## config.mk

```make
export PLATFORM = asap7
export DESIGN_NAME = result_display
export DESIGN_NICKNAME = d
export VERILOG_FILES = /design/src/rtl/result_display.sv
export SDC_FILE = /design/constraint.sdc
export NUM_CORES = 1
export LEC_CHECK = 0
export ABC_CLOCK_PERIOD_IN_PS = 316
export CAP_MARGIN = 20
export CORE_ASPECT_RATIO = 0.5
export CORE_MARGIN = 1
export CORE_UTILIZATION = 58
export CORNER = BC
export CTS_BUF_LIST = BUFx8_ASAP7_75t_R BUFx16f_ASAP7_75t_R
export DETAILED_ROUTE_END_ITERATION = 6
export DONT_BUFFER_PORTS = 1
export PLACE_DENSITY = 0.76
export SLEW_MARGIN = 20
export SYNTH_ARGS = -nofsm -noshare
export SYNTH_HDL_FRONTEND = slang
export SYNTH_SLANG_ARGS = --single-unit
```

## constraint.sdc

```tcl
# times in ps, capacitances in fF
create_clock -name clk -period 316 [get_ports clk]
set_input_delay 79 -clock clk [delete_from_list [all_inputs] [get_ports clk]]
set_output_delay 79 -clock clk [all_outputs]
set_load 0.5 [all_outputs]
```

## src/rtl/result_display.sv

```systemverilog
`default_nettype none
// ============================================================================
//  Module   : result_display
//  Purpose  : Captures a 9-bit calculator result, converts the magnitude to
//             three BCD digits with an iterative shift-add-3 engine, and
//             drives three active-low seven-segment displays plus a blinking
//             overflow LED.
//  Revision : 1.0  initial release
// ============================================================================
module result_display #(
  parameter int BLINK_DIV = 25_000_000
) (
  input  logic       clk,
  input  logic       reset,
  input  logic [8:0] result,
  input  logic       load,
  output logic [6:0] hex0,
  output logic [6:0] hex1,
  output logic [6:0] hex2,
  output logic       of_led,
  output logic       busy,
  output logic       done
);

  localparam int BW = (BLINK_DIV > 1) ? $clog2(BLINK_DIV) : 1;
  localparam logic [BW-1:0] BLINK_LAST = BW'(BLINK_DIV - 1);

  localparam logic [6:0] SEG_BLANK = 7'b1111111;
  localparam logic [6:0] SEG_DASH  = 7'b0111111;

  typedef enum logic [1:0] {
    IDLE  = 2'd0,
    SHIFT = 2'd1,
    LATCH = 2'd2
  } state_t;

  state_t state, state_next;

  logic [7:0]    bin;
  logic [11:0]   bcd;
  logic          ovf_work;
  logic [2:0]    iter;
  logic          ovf_latched;
  logic [BW-1:0] blink_cnt;

  logic [11:0]   bcd_adj;
  logic [19:0]   shifted;
  logic          blink_wrap;

  // Digit to active-low segment pattern (bit0 = a ... bit6 = g).
  function automatic logic [6:0] seg7(input logic [3:0] d);
    logic [6:0] s;
    case (d)
      4'd0:    s = 7'b1000000;
      4'd1:    s = 7'b1111001;
      4'd2:    s = 7'b0100100;
      4'd3:    s = 7'b0110000;
      4'd4:    s = 7'b0011001;
      4'd5:    s = 7'b0010010;
      4'd6:    s = 7'b0000010;
      4'd7:    s = 7'b1111000;
      4'd8:    s = 7'b0000000;
      4'd9:    s = 7'b0010000;
      default: s = SEG_BLANK;
    endcase
    return s;
  endfunction

  // Add-3 correction on every BCD nibble that is 5 or more, then one-bit shift.
  always_comb begin
    bcd_adj[3:0]   = (bcd[3:0]   >= 4'd5) ? bcd[3:0]   + 4'd3 : bcd[3:0];
    bcd_adj[7:4]   = (bcd[7:4]   >= 4'd5) ? bcd[7:4]   + 4'd3 : bcd[7:4];
    bcd_adj[11:8]  = (bcd[11:8]  >= 4'd5) ? bcd[11:8]  + 4'd3 : bcd[11:8];
    shifted        = {bcd_adj, bin} << 1;
  end

  assign busy       = (state != IDLE);
  assign blink_wrap = (blink_cnt == BLINK_LAST);

  // FSM state register.
  always_ff @(posedge clk or posedge reset) begin
    if (reset) state <= IDLE;
    else       state <= state_next;
  end

  // FSM next-state logic; load only matters in IDLE.
  always_comb begin
    state_next = state;
    case (state)
      IDLE:    if (load) state_next = SHIFT;
      SHIFT:   if (iter == 3'd7) state_next = LATCH;
      LATCH:   state_next = IDLE;
      default: state_next = IDLE;
    endcase
  end

  // Conversion datapath and registered display outputs.
  always_ff @(posedge clk or posedge reset) begin
    if (reset) begin
      bin         <= 8'd0;
      bcd         <= 12'd0;
      ovf_work    <= 1'b0;
      iter        <= 3'd0;
      ovf_latched <= 1'b0;
      hex0        <= SEG_BLANK;
      hex1        <= SEG_BLANK;
      hex2        <= SEG_BLANK;
      done        <= 1'b0;
    end else begin
      done <= 1'b0;
      case (state)
        IDLE: begin
          if (load) begin
            bin      <= result[7:0];
            ovf_work <= result[8];
            bcd      <= 12'd0;
            iter     <= 3'd0;
          end
        end
        SHIFT: begin
          bcd  <= shifted[19:8];
          bin  <= shifted[7:0];
          iter <= iter + 3'd1;
        end
        LATCH: begin
          ovf_latched <= ovf_work;
          done        <= 1'b1;
          if (ovf_work) begin
            hex0 <= SEG_DASH;
            hex1 <= SEG_DASH;
            hex2 <= SEG_DASH;
          end else begin
            // Leading zeros are blanked; the ones digit always shows.
            hex0 <= seg7(bcd[3:0]);
            hex1 <= (bcd[11:4] == 8'd0) ? SEG_BLANK : seg7(bcd[7:4]);
            hex2 <= (bcd[11:8] == 4'd0) ? SEG_BLANK : seg7(bcd[11:8]);
          end
        end
        default: ;
      endcase
    end
  end

  // Free-running blink divider; a fresh overflow restarts it with the LED on.
  always_ff @(posedge clk or posedge reset) begin
    if (reset) begin
      blink_cnt <= '0;
      of_led    <= 1'b0;
    end else if (state == LATCH && ovf_work) begin
      blink_cnt <= '0;
      of_led    <= 1'b1;
    end else begin
      blink_cnt <= blink_wrap ? '0 : blink_cnt + BW'(1);
      if (state == LATCH || !ovf_latched) of_led <= 1'b0;
      else if (blink_wrap)                of_led <= ~of_led;
    end
  end

endmodule
`default_nettype wire

```

Word level (Yosys, flattened, before mapping)
Memories as Yosys holds them, arrays and structs flattened.
Index checks and enable logic that the tools add are counted.
- register bits: 75
- ROM bits: 336
- input bits: 12
- output and inout port bits: 24
- word-level logic and storage cells: 65
- memories: 3
- memory list (memory ; words ; bits a word ; rd ports ; clocked after Yosys merged registers in ; wr ports ; line ; source):
    (name not given) ; 16 ; 7 ; 1 ; 0 ; 0 ; 53 ; case (d)
    (name not given) ; 16 ; 7 ; 1 ; 0 ; 0 ; 53 ;
    (name not given) ; 16 ; 7 ; 1 ; 0 ; 0 ; 53 ;
- add/subtract/negate cells: 5
- order comparisons: 3
- eq/ne operators: 6
- multiplexer cells: 23
- bitwise operators: 1
- reductions and logical operators: 12
- operators with widths (cell ; number):
    25-bit two-way mux ; 2
    7-bit two-way mux ; 5
    25-bit by 1-bit adder with 25-bit output (second input constant) ; 1
    25-bit == test (second input constant) ; 1
    12-bit case mux with 2 select lines ; 1
    8-bit case mux with 2 select lines ; 1
    4-bit by 3-bit greater-or-equal comparator with 1-bit output (second input constant) ; 3
    12-bit two-way mux ; 1
    4-bit by 2-bit adder with 4-bit output (second input constant) ; 2
    8-bit zero test ; 1
    4-bit two-way mux ; 2
    8-bit two-way mux ; 1
    3-bit two-way mux ; 2
    3-bit case mux with 2 select lines ; 1
    2-bit AND reduction ; 3
    4-bit zero test ; 1
    1-bit two-way mux ; 4
    2-bit two-way mux ; 2
    2-bit != test (second input constant) ; 2
    2-bit case mux with 2 select lines ; 1
    2-bit nonzero test ; 2
    3-bit by 1-bit adder with 3-bit output (second input constant) ; 1
    3-bit by 2-bit adder with 3-bit output (second input constant) ; 1
    3-bit == test (second input constant) ; 1
    8 further kinds ; 8

Logic depth before layout (Yosys ltp)
Gate-level depths: netlist of the first run.
- depth after elaboration: 4
- gate-level depth with buffers: 7
- gate-level depth less buffers: 6

Least setup slack after synthesis of the first run
No wires, ideal clock.
- path type: register to register
- from: register blink_cnt[0]
- to: register blink_cnt[20]
- setup time: 14.6 ps
- arrival: 210.5 ps
- data required time: 301.4 ps
- slack: 90.8 ps
- cell stages (with the launch flop): 7
- path buffers: 1
- clock period less this slack: 225.2 ps
- path through: DFFASRHQNx1 > OR5x1 > OR3x1 > BUFx6f > OR4x1 > XOR2x2 > AND2x2
- longest elaborated chain between the ends: 3
- elaborated cells on any way between the ends: 4
- those cells by class: 1 x add/sub; 1 x eq/ne; 2 x mux
- RTL lines (item ; line ; source):
    from (decl) ; 44 ; logic [BW-1:0] blink_cnt;
    from (signal assigned) ; 153 ; blink_cnt <= blink_wrap ? '0 : blink_cnt + BW'(1);
    25-bit by 1-bit adder with 25-bit output or 25-bit == test (tied branches) ; 153, 78 ;
    25-bit two-way mux (*) ; 153 ;
    25-bit two-way mux (*) ; 149 ; end else if (state == LATCH && ovf_work) begin
Mark *: on every way between the ends. The rest lies on a longest branch, timed or not.
A chain may end at the register's enable or synchronous reset.

Worst setup path in the final report of the first run
- from: register blink_cnt[0]
- to: register blink_cnt[24]
Same word-level chain as after synthesis.

==> metrics.md, run 1 <==
| Metric | Value |
|---|---|
| Crit path time final | `247 ps` |
| Largest net degree at the start of global routing | `39` |
| Root Driver | `BUFx8_ASAP7_75t_R` |
| Area Overhead vs Synth | `8.46%` |
| Count of different cell masters after synthesis | `28` |
| Dominant cells by area after synthesis | `DFFASRHQNx1_ASAP7_75t_R, NAND2x1_ASAP7_75t_R, OAI21x1_ASAP7_75t_R` |
| Status | `finished, final reports clean` |
| Flop2flop setup slack | `69 ps` |
| Area share of the leading cell type in the synthesized netlist | `47.7%` |
| Total number of clock tree sinks | `75` |
| Slew Viols, Final | `0` |
| I/O pin total | `36` |
| Critical path's top delay family | `simple AND/OR/NAND/NOR gates` |
| Number of instances in the synthesized netlist | `409` |
| Max VDD drop | `5.93 mV` |
| Seq cells post-synth | `75` |
| Bufs on Longest Clock Path | `2` |
| Slew at the pin with the worst max-slew slack | `159 ps` |
| Clock tree from TritonCTS | `done` |
| Number of global-route vias before repair | `3,525` |
| Startpoint class of the critical path | `flop` |
| Number of detailed-routing iterations run before antenna repair | `4` |
| Nets@finish | `482` |
| GRT Resource Usage Total | `8.52%` |
| Number of DRC violations after detailed routing | `0` |
| Antenna-violating nets left | `0` |
| Die X | `16.3 µm` |
| Detailed-routed wire length on M3 | `496 µm` |
| Average wire length per cell after detail routing | `1.88 µm` |
| Post-CTS Hold Buffers | `0` |
| Slowest cell on crit path | `OR4x1_ASAP7_75t_R` |
| M2 routed wirelength after detailed routing | `367 µm` |
| Max-slew headroom at the worst pin | `50.3%` |
| Max-cap violation count | `0` |
| Floorplan die area | `150 µm²` |
| Areal power density over the cells | `25,700 nW/µm²` |
| Maximum level of the CTS H-tree | `3` |
| Buffer and inverter count on the worst path | `0` |
| Die extent in y | `9.17 µm` |
| Iter 0 DRT Violations | `138` |
| Max Clock Skew | `2.10 ps` |
| Total design power | `1.66 mW` |
| Antenna diodes | `0` |
| # setup viols final | `0` |
| Std-Cell Rows | `26` |
| Critical path destination | `blink_cnt[24]` |
| Total of cells resized after clock tree synthesis | `0` |
| CP cell instances | `OR5x1 -> OR3x1 -> OR4x1 -> OAI21x1 -> AND3x2` |
| Post-route clock period utilization | `78.3%` |
| Crit Reg-Reg Endpoint | `blink_cnt[24]` |
| Setup repair after global routing missed its margin | `no` |
| Stages on the worst setup path | `5` |
| Max frequency | `4.04 GHz` |
| Required time of the worst setup path | `343 ps` |
| Maximum fanout along the worst path | `9` |
| Leakage power | `29.1 nW` |
| Maximum cell stage delay along the critical path | `54 ps` |
| Kind of end point of the critical path | `flop` |
| Total M4 wirelength after detailed routing | `106 µm` |
| Yosys Warn Count | `1` |
| Clk slew on worst S/H paths | `12 ps` |
| Num CTS Buffers | `9` |
| Cell count of the worst reg-to-reg path | `5` |
| Wire length after detailed routing | `991 µm` |
| Vias after detailed routing | `3,991` |
| Post-synthesis cell type with the largest combined area | `DFFASRHQNx1_ASAP7_75t_R` |
| Routability Congestion | `0.576` |
| Area of the core region | `100 µm²` |
| First-pass GRT wire length | `1680 µm` |
| Detailed Place HPWL | `692 µm` |
| Congestion Overflow GR | `0` |
| CP Data Arrival Time | `274 ps` |
| Starting density of the core | `59.3%` |
| Type of the worst setup path | `reg2reg` |
| Average instance area after synthesis | `0.146 µm²` |
| Final TNS setup | `0 ps` |
| Origin of the worst setup path | `blink_cnt[0]` |
| Startpoint of the worst register-to-register path | `blink_cnt[0]` |
| Via/cell ratio | `7.59` |
| Post-synthesis sequential area ratio | `47.7%` |
| Setup Fix Bufs, Post-CTS | `0` |
| Post-synthesis instance area | `59.6 µm²` |
| Number of hold violations in the final report | `0` |
| Worst min-delay path category | `reg2reg` |
| Share of post-route cells with drive strength above 1 | `20.0%` |
| Later-pin clock latency in the skew report | `40 ps` |
| # port buffers | `0` |
-- logic make-up after synthesis --
logic type | after synthesis | synth area share [%]
AOI/OAI and AO/OA | 124 | 23.4
xor gates and xnor gates | 13 | 3.50
adders and majority gates | 1 | 0.220
buffers and inverters | 77 | 7.39
DFF | 75 | 47.7
other | 1 | 0.0734
and+or+nand+nor | 118 | 17.8
-- where the power goes --
part | leakage [nW] | internal (mW) | switching (mW) | total [mW]
Combinational | 19.0 | 0.373 | 0.336 | 0.710
Sequential | 8.31 | 0.497 | 0.177 | 0.674
Clock | 1.75 | 0.150 | 0.130 | 0.280
Total | 29.1 | 1.02 | 0.643 | 1.66
-- layout by cell type, fill, tap and decap left out, types with 14 or more instances in the layout --
| cell type | n |
|---|---|
| NAND2x1_ASAP7_75t_R | 32 |
| OA21x2_ASAP7_75t_R | 14 |
| OR3x1_ASAP7_75t_R | 22 |
| OAI21x1_ASAP7_75t_R | 24 |
| OA211x2_ASAP7_75t_R | 22 |
| INVx1_ASAP7_75t_R | 46 |
| AOI21x1_ASAP7_75t_R | 14 |
| TIEHIx1_ASAP7_75t_R | 75 |
| AND3x1_ASAP7_75t_R | 23 |
| AO21x1_ASAP7_75t_R | 25 |
| DFFASRHQNx1_ASAP7_75t_R | 75 |
-- worst reg2reg max path, delay by kind of cell, from the launching register on --
family / cells / stage delay, ps
AND/OR/NAND/NOR: 4 / 163
AO/OA/AOI/OAI: 1 / 18
flip-flops: 1 / 53
-- synthesized netlist by cell type --
cell type,instances
OAI22x1_ASAP7_75t_R,7
BUFx3_ASAP7_75t_R,1
XOR2x2_ASAP7_75t_R,8
OA21x2_ASAP7_75t_R,14
BUFx2_ASAP7_75t_R,27
AND4x1_ASAP7_75t_R,2
AOI21x1_ASAP7_75t_R,14
NAND2x1_ASAP7_75t_R,32
XNOR2x2_ASAP7_75t_R,5
OR4x1_ASAP7_75t_R,8
OAI21x1_ASAP7_75t_R,24
AND3x2_ASAP7_75t_R,1
TIEHIx1_ASAP7_75t_R,1
DFFASRHQNx1_ASAP7_75t_R,75
AO21x1_ASAP7_75t_R,25
MAJx2_ASAP7_75t_R,1
OA211x2_ASAP7_75t_R,22
AOI22x1_ASAP7_75t_R,6
AND2x2_ASAP7_75t_R,11
AO22x1_ASAP7_75t_R,1
OR3x1_ASAP7_75t_R,22
OR5x1_ASAP7_75t_R,4
AO32x1_ASAP7_75t_R,11
BUFx6f_ASAP7_75t_R,2
INVx1_ASAP7_75t_R,47
OR2x2_ASAP7_75t_R,11
AND3x1_ASAP7_75t_R,23
NOR2x1_ASAP7_75t_R,4
-- worst min-delay path by stage --
stage                          from      end  slack [ps]  cells past startpoint
after floorplan             hex0[6]  hex0[6]          37                      1
after global placement      hex1[2]  hex1[2]          38                      1
after detailed placement     bin[3]   bin[3]          39                      1
after CTS                   hex1[2]  hex1[2]          39                      1
after global routing      result[0]   bin[0]          38                      1
final                       hex1[3]  hex1[3]          39                      1
-- metal layers --
metal / global-route usage [%] / up-vias / share of wire [%]
M7: 0 / - / 0
M6: 0 / 0 / 0
M5: 1.71 / 0 / 2.1
M4: 3.60 / 38 / 11
M3: 16.2 / 238 / 50
M2: 20.4 / 2256 / 37
M1: - / 1459 / -
-- cell type report --
class | instances | area, µm²
inverter | 47 | 2.07
sequential | 75 | 28.4
tap | 52 | 1.52
fill | 546 | 35.8
clock buffer | 10 | 1.75
clock inverter | 5 | 0.350
multi-input combinational | 256 | 26.7
tie | 75 | 3.28
timing repair buffer | 6 | 0.525
-- per-stage QoR --
stage          area (µm²)  setup WS [ps]  utilization [%]  instances  hold slack [ps]
2_1_floorplan        62.9           16.8                -        483             36.9
3_3_place_gp         62.6           76.1             62.3        511             38.1
5_1_grt              64.7           59.3             64.4        526             38.1
4_1_cts              64.7           69.6             64.4        526             38.9
6_report             64.7           68.7             64.4        526             39.1
3_5_place_dp         62.6           72.5             62.3        511             38.5
-- flip-flops by register name, summed over array words and instances, names as in the netlist --
register,count
done,1
bin,8
ovf_latched,1
state,2
blink_cnt,25
iter,3
ovf_work,1
hex1,7
of_led,1
bcd,12
hex2,7
hex0,7
Power figures use the tool's default switching activity.
==> inputs of run 2 (changes only) <==
Settings changed: ABC_CLOCK_PERIOD_IN_PS 316 to 260.
Clock period 316 ps to 260 ps, I/O delays scaled along.
==> metrics.md, run 2 (synthesis gave the netlist of run 1 again) <==
| Metric | Value |
|---|---|
| Flop2flop setup slack | `26 ps (-43 ps)` |
| Total instance count after detailed placement | `524 (+2.5%)` |
| Post-CTS Hold Buffers | `0 (unchanged)` |
| Max Clock Skew | `2.32 ps (+0.222 ps)` |
| Nets@finish | `495 (+2.7%)` |
| Cell count of the worst reg-to-reg path | `5 (unchanged)` |
| Root Driver | `BUFx8_ASAP7_75t_R` |
| Maximum cell stage delay along the critical path | `53 ps (about the same)` |
| Largest Register | `blink_cnt` |
| Starting density of the core | `59.3% (unchanged)` |
| Crit path time final | `234 ps (-13.1 ps)` |
| Clock tree from TritonCTS | `done` |
| Total design power | `2.07 mW (+24%)` |
| Kind of end point of the critical path | `flop` |
| Crit Reg-Reg Endpoint | `blink_cnt[16]` |
| I/O pin total | `36 (unchanged)` |
| Startpoint class of the critical path | `flop` |
| Num CTS Buffers | `9 (unchanged)` |
| GRT Resource Usage Total | `8.75% (+0.24 points)` |
| Startpoint of the worst register-to-register path | `blink_cnt[0]` |
| Number of DRC violations after detailed routing | `0 (unchanged)` |
| Floorplan die area | `150 µm² (unchanged)` |
| Number of detailed-routing iterations run before antenna repair | `4 (unchanged)` |
| Maximum fanout along the worst path | `14 (+5)` |
| Max VDD drop | `7.61 mV (+28%)` |
| Worst hold path endpoint | `bin[0]` |
| Antenna diodes | `0 (unchanged)` |
| Critical path's top delay family | `simple AND/OR/NAND/NOR gates` |
| Congestion Overflow GR | `0 (unchanged)` |
| Fin cells | `540 (+2.7%)` |
| Iter 0 DRT Violations | `112 (-19%)` |
| Buffer and inverter count on the worst path | `0 (unchanged)` |
| Via/cell ratio | `7.52 (-0.84%)` |
| First-pass GRT wire length | `1700 µm (+1.2%)` |
| Required time of the worst setup path | `296 ps (-47 ps)` |
| Antenna-violating nets left | `0 (unchanged)` |
| Final TNS setup | `0 ps (unchanged)` |
| Most numerous cell on the critical path | `OR5x1_ASAP7_75t_R` |
| Detailed Place HPWL | `732 µm (+5.8%)` |
| Die extent in y | `9.17 µm (unchanged)` |
| Post-route clock period utilization | `90.1% (+12 points)` |
| Total number of clock tree sinks | `75 (unchanged)` |
| Areal power density over the cells | `31,400 nW/µm² (+22%)` |
| Routability Congestion | `0.578 (+0.38%)` |
| CP cell instances | `OR5x1 -> OR2x2 -> OR5x1 -> OA21x2 -> OA211x2` |
| Std-Cell Rows | `26 (unchanged)` |
| Die X | `16.3 µm (unchanged)` |
| Share of post-route cells with drive strength above 1 | `22.3% (+2.3 points)` |
| Slew Viols, Final | `0 (unchanged)` |
| # port buffers | `0 (unchanged)` |
| Flip-flop count of the largest register, all copies and words added | `25 (unchanged)` |
| Area Overhead vs Synth | `10.6%` |
| CP Data Arrival Time | `270 ps (-4 ps)` |
| Setup Fix Bufs, Post-CTS | `0 (unchanged)` |
| Leakage power | `30.7 nW (+5.4%)` |
| Maximum level of the CTS H-tree | `3 (unchanged)` |
| Bufs on Longest Clock Path | `2 (unchanged)` |
| Average wire length per cell after detail routing | `1.91 µm (+1.3%)` |
| Wire length after detailed routing | `1030 µm (+4.0%)` |
| Max-slew headroom at the worst pin | `63.5% (+13 points)` |
| Largest net degree at the start of global routing | `28 (-28%)` |
| # setup viols final | `0 (unchanged)` |
| Clk slew on worst S/H paths | `12 ps (about the same)` |
| Most frequent cells in the layout | `DFFASRHQNx1_ASAP7_75t_R, TIEHIx1_ASAP7_75t_R, INVx1_ASAP7_75t_R` |
| Slew at the pin with the worst max-slew slack | `117 ps (-42.4 ps)` |
| Max frequency | `4.27 GHz (+5.6%)` |
| Hold wc startpoint | `result[0]` |
| Utilization after layout | `65.6% (+1.3 points)` |
| Total of cells resized after clock tree synthesis | `0 (unchanged)` |
| Number of cells on the worst hold path | `1 (unchanged)` |
| Vias after detailed routing | `4,063 (+1.8%)` |
| Stages on the worst setup path | `5 (unchanged)` |
| Later-pin clock latency in the skew report | `41 ps (about the same)` |
| Type of the worst setup path | `reg2reg` |
| Max-cap violation count | `0 (unchanged)` |
| Slowest cell on crit path | `DFFASRHQNx1_ASAP7_75t_R` |
| Setup repair after global routing missed its margin | `no` |
| Worst min-delay path category | `in2reg` |
| Area of the core region | `100 µm² (unchanged)` |
| Registers with the most flip-flops | `blink_cnt (25), bcd (12), bin (8)` |
| Status | `finished, final reports clean` |
| Number of hold violations in the final report | `0 (unchanged)` |
| Number of global-route vias before repair | `3,606 (+2.3%)` |
==> run 2: cell types whose count changed in the layout (fill, tap and decap cells not counted), sizes merged <==
cell | before | now
BUF | 16 | 29
INV | 52 | 53
==> run 2: stage by stage <==
step / instance area [µm²] / hold WS, ps / worst slack [ps]
CTS: 65.9 / 25.4 / 27.2
global route: 65.9 / 25.0 / 21.8
finish: 65.9 / 26.0 / 25.8
detailed placement: 63.7 / 38.6 / 29.8
global placement: 63.7 / 38.1 / 32.0
floorplan: 62.9 / 36.9 / 34.8
==> run 2: layer usage <==
| metal | wire [µm] | share of wire [%] | global-route usage (%) | vias up |
|---|---|---|---|---|
| M7 | 0 | 0 | 0 | - |
| M6 | 0 | 0 | 0 | 0 |
| M5 | 20 | 1.9 | 1.77 | 0 |
| M4 | 107 | 10 | 3.47 | 34 |
| M3 | 519 | 50 | 17.5 | 257 |
| M2 | 383 | 37 | 20.1 | 2286 |
| M1 | - | - | - | 1486 |
==> run 2: worst max-delay path by stage <==
stage,from,to,slack [ps]
3_5_place_dp,blink_cnt[0],blink_cnt[21],30
4_1_cts,blink_cnt[0],blink_cnt[21],27
3_3_place_gp,blink_cnt[0],blink_cnt[21],32
2_1_floorplan,blink_cnt[0],blink_cnt[20],35
5_1_grt,blink_cnt[0],blink_cnt[16],22
6_report,blink_cnt[0],blink_cnt[16],26
==> run 2: power breakdown <==
part	switching, mW	total [mW]	internal (mW)
clock network	0.168	0.353	0.186
registers	0.158	0.761	0.604
logic	0.479	0.954	0.476
==> run 2: layout make-up <==
class	count	area [µm²]
inverters	47	2.07
fillers	529	34.5
well taps	52	1.52
clock buffers	10	1.75
multi-input cells	256	26.7
clock inverters	6	0.481
tie cells	75	3.28
flip-flops and latches	75	28.4
repair buffers	19	1.66
==> run 2: worst register-to-register path, stage by stage (launching register included) <==
cell and delay, ps:
DFFASRHQNx1_ASAP7_75t_R 53, OR5x1_ASAP7_75t_R 44, OR2x2_ASAP7_75t_R 25, OR5x1_ASAP7_75t_R 39, OA21x2_ASAP7_75t_R 32, OA211x2_ASAP7_75t_R 36
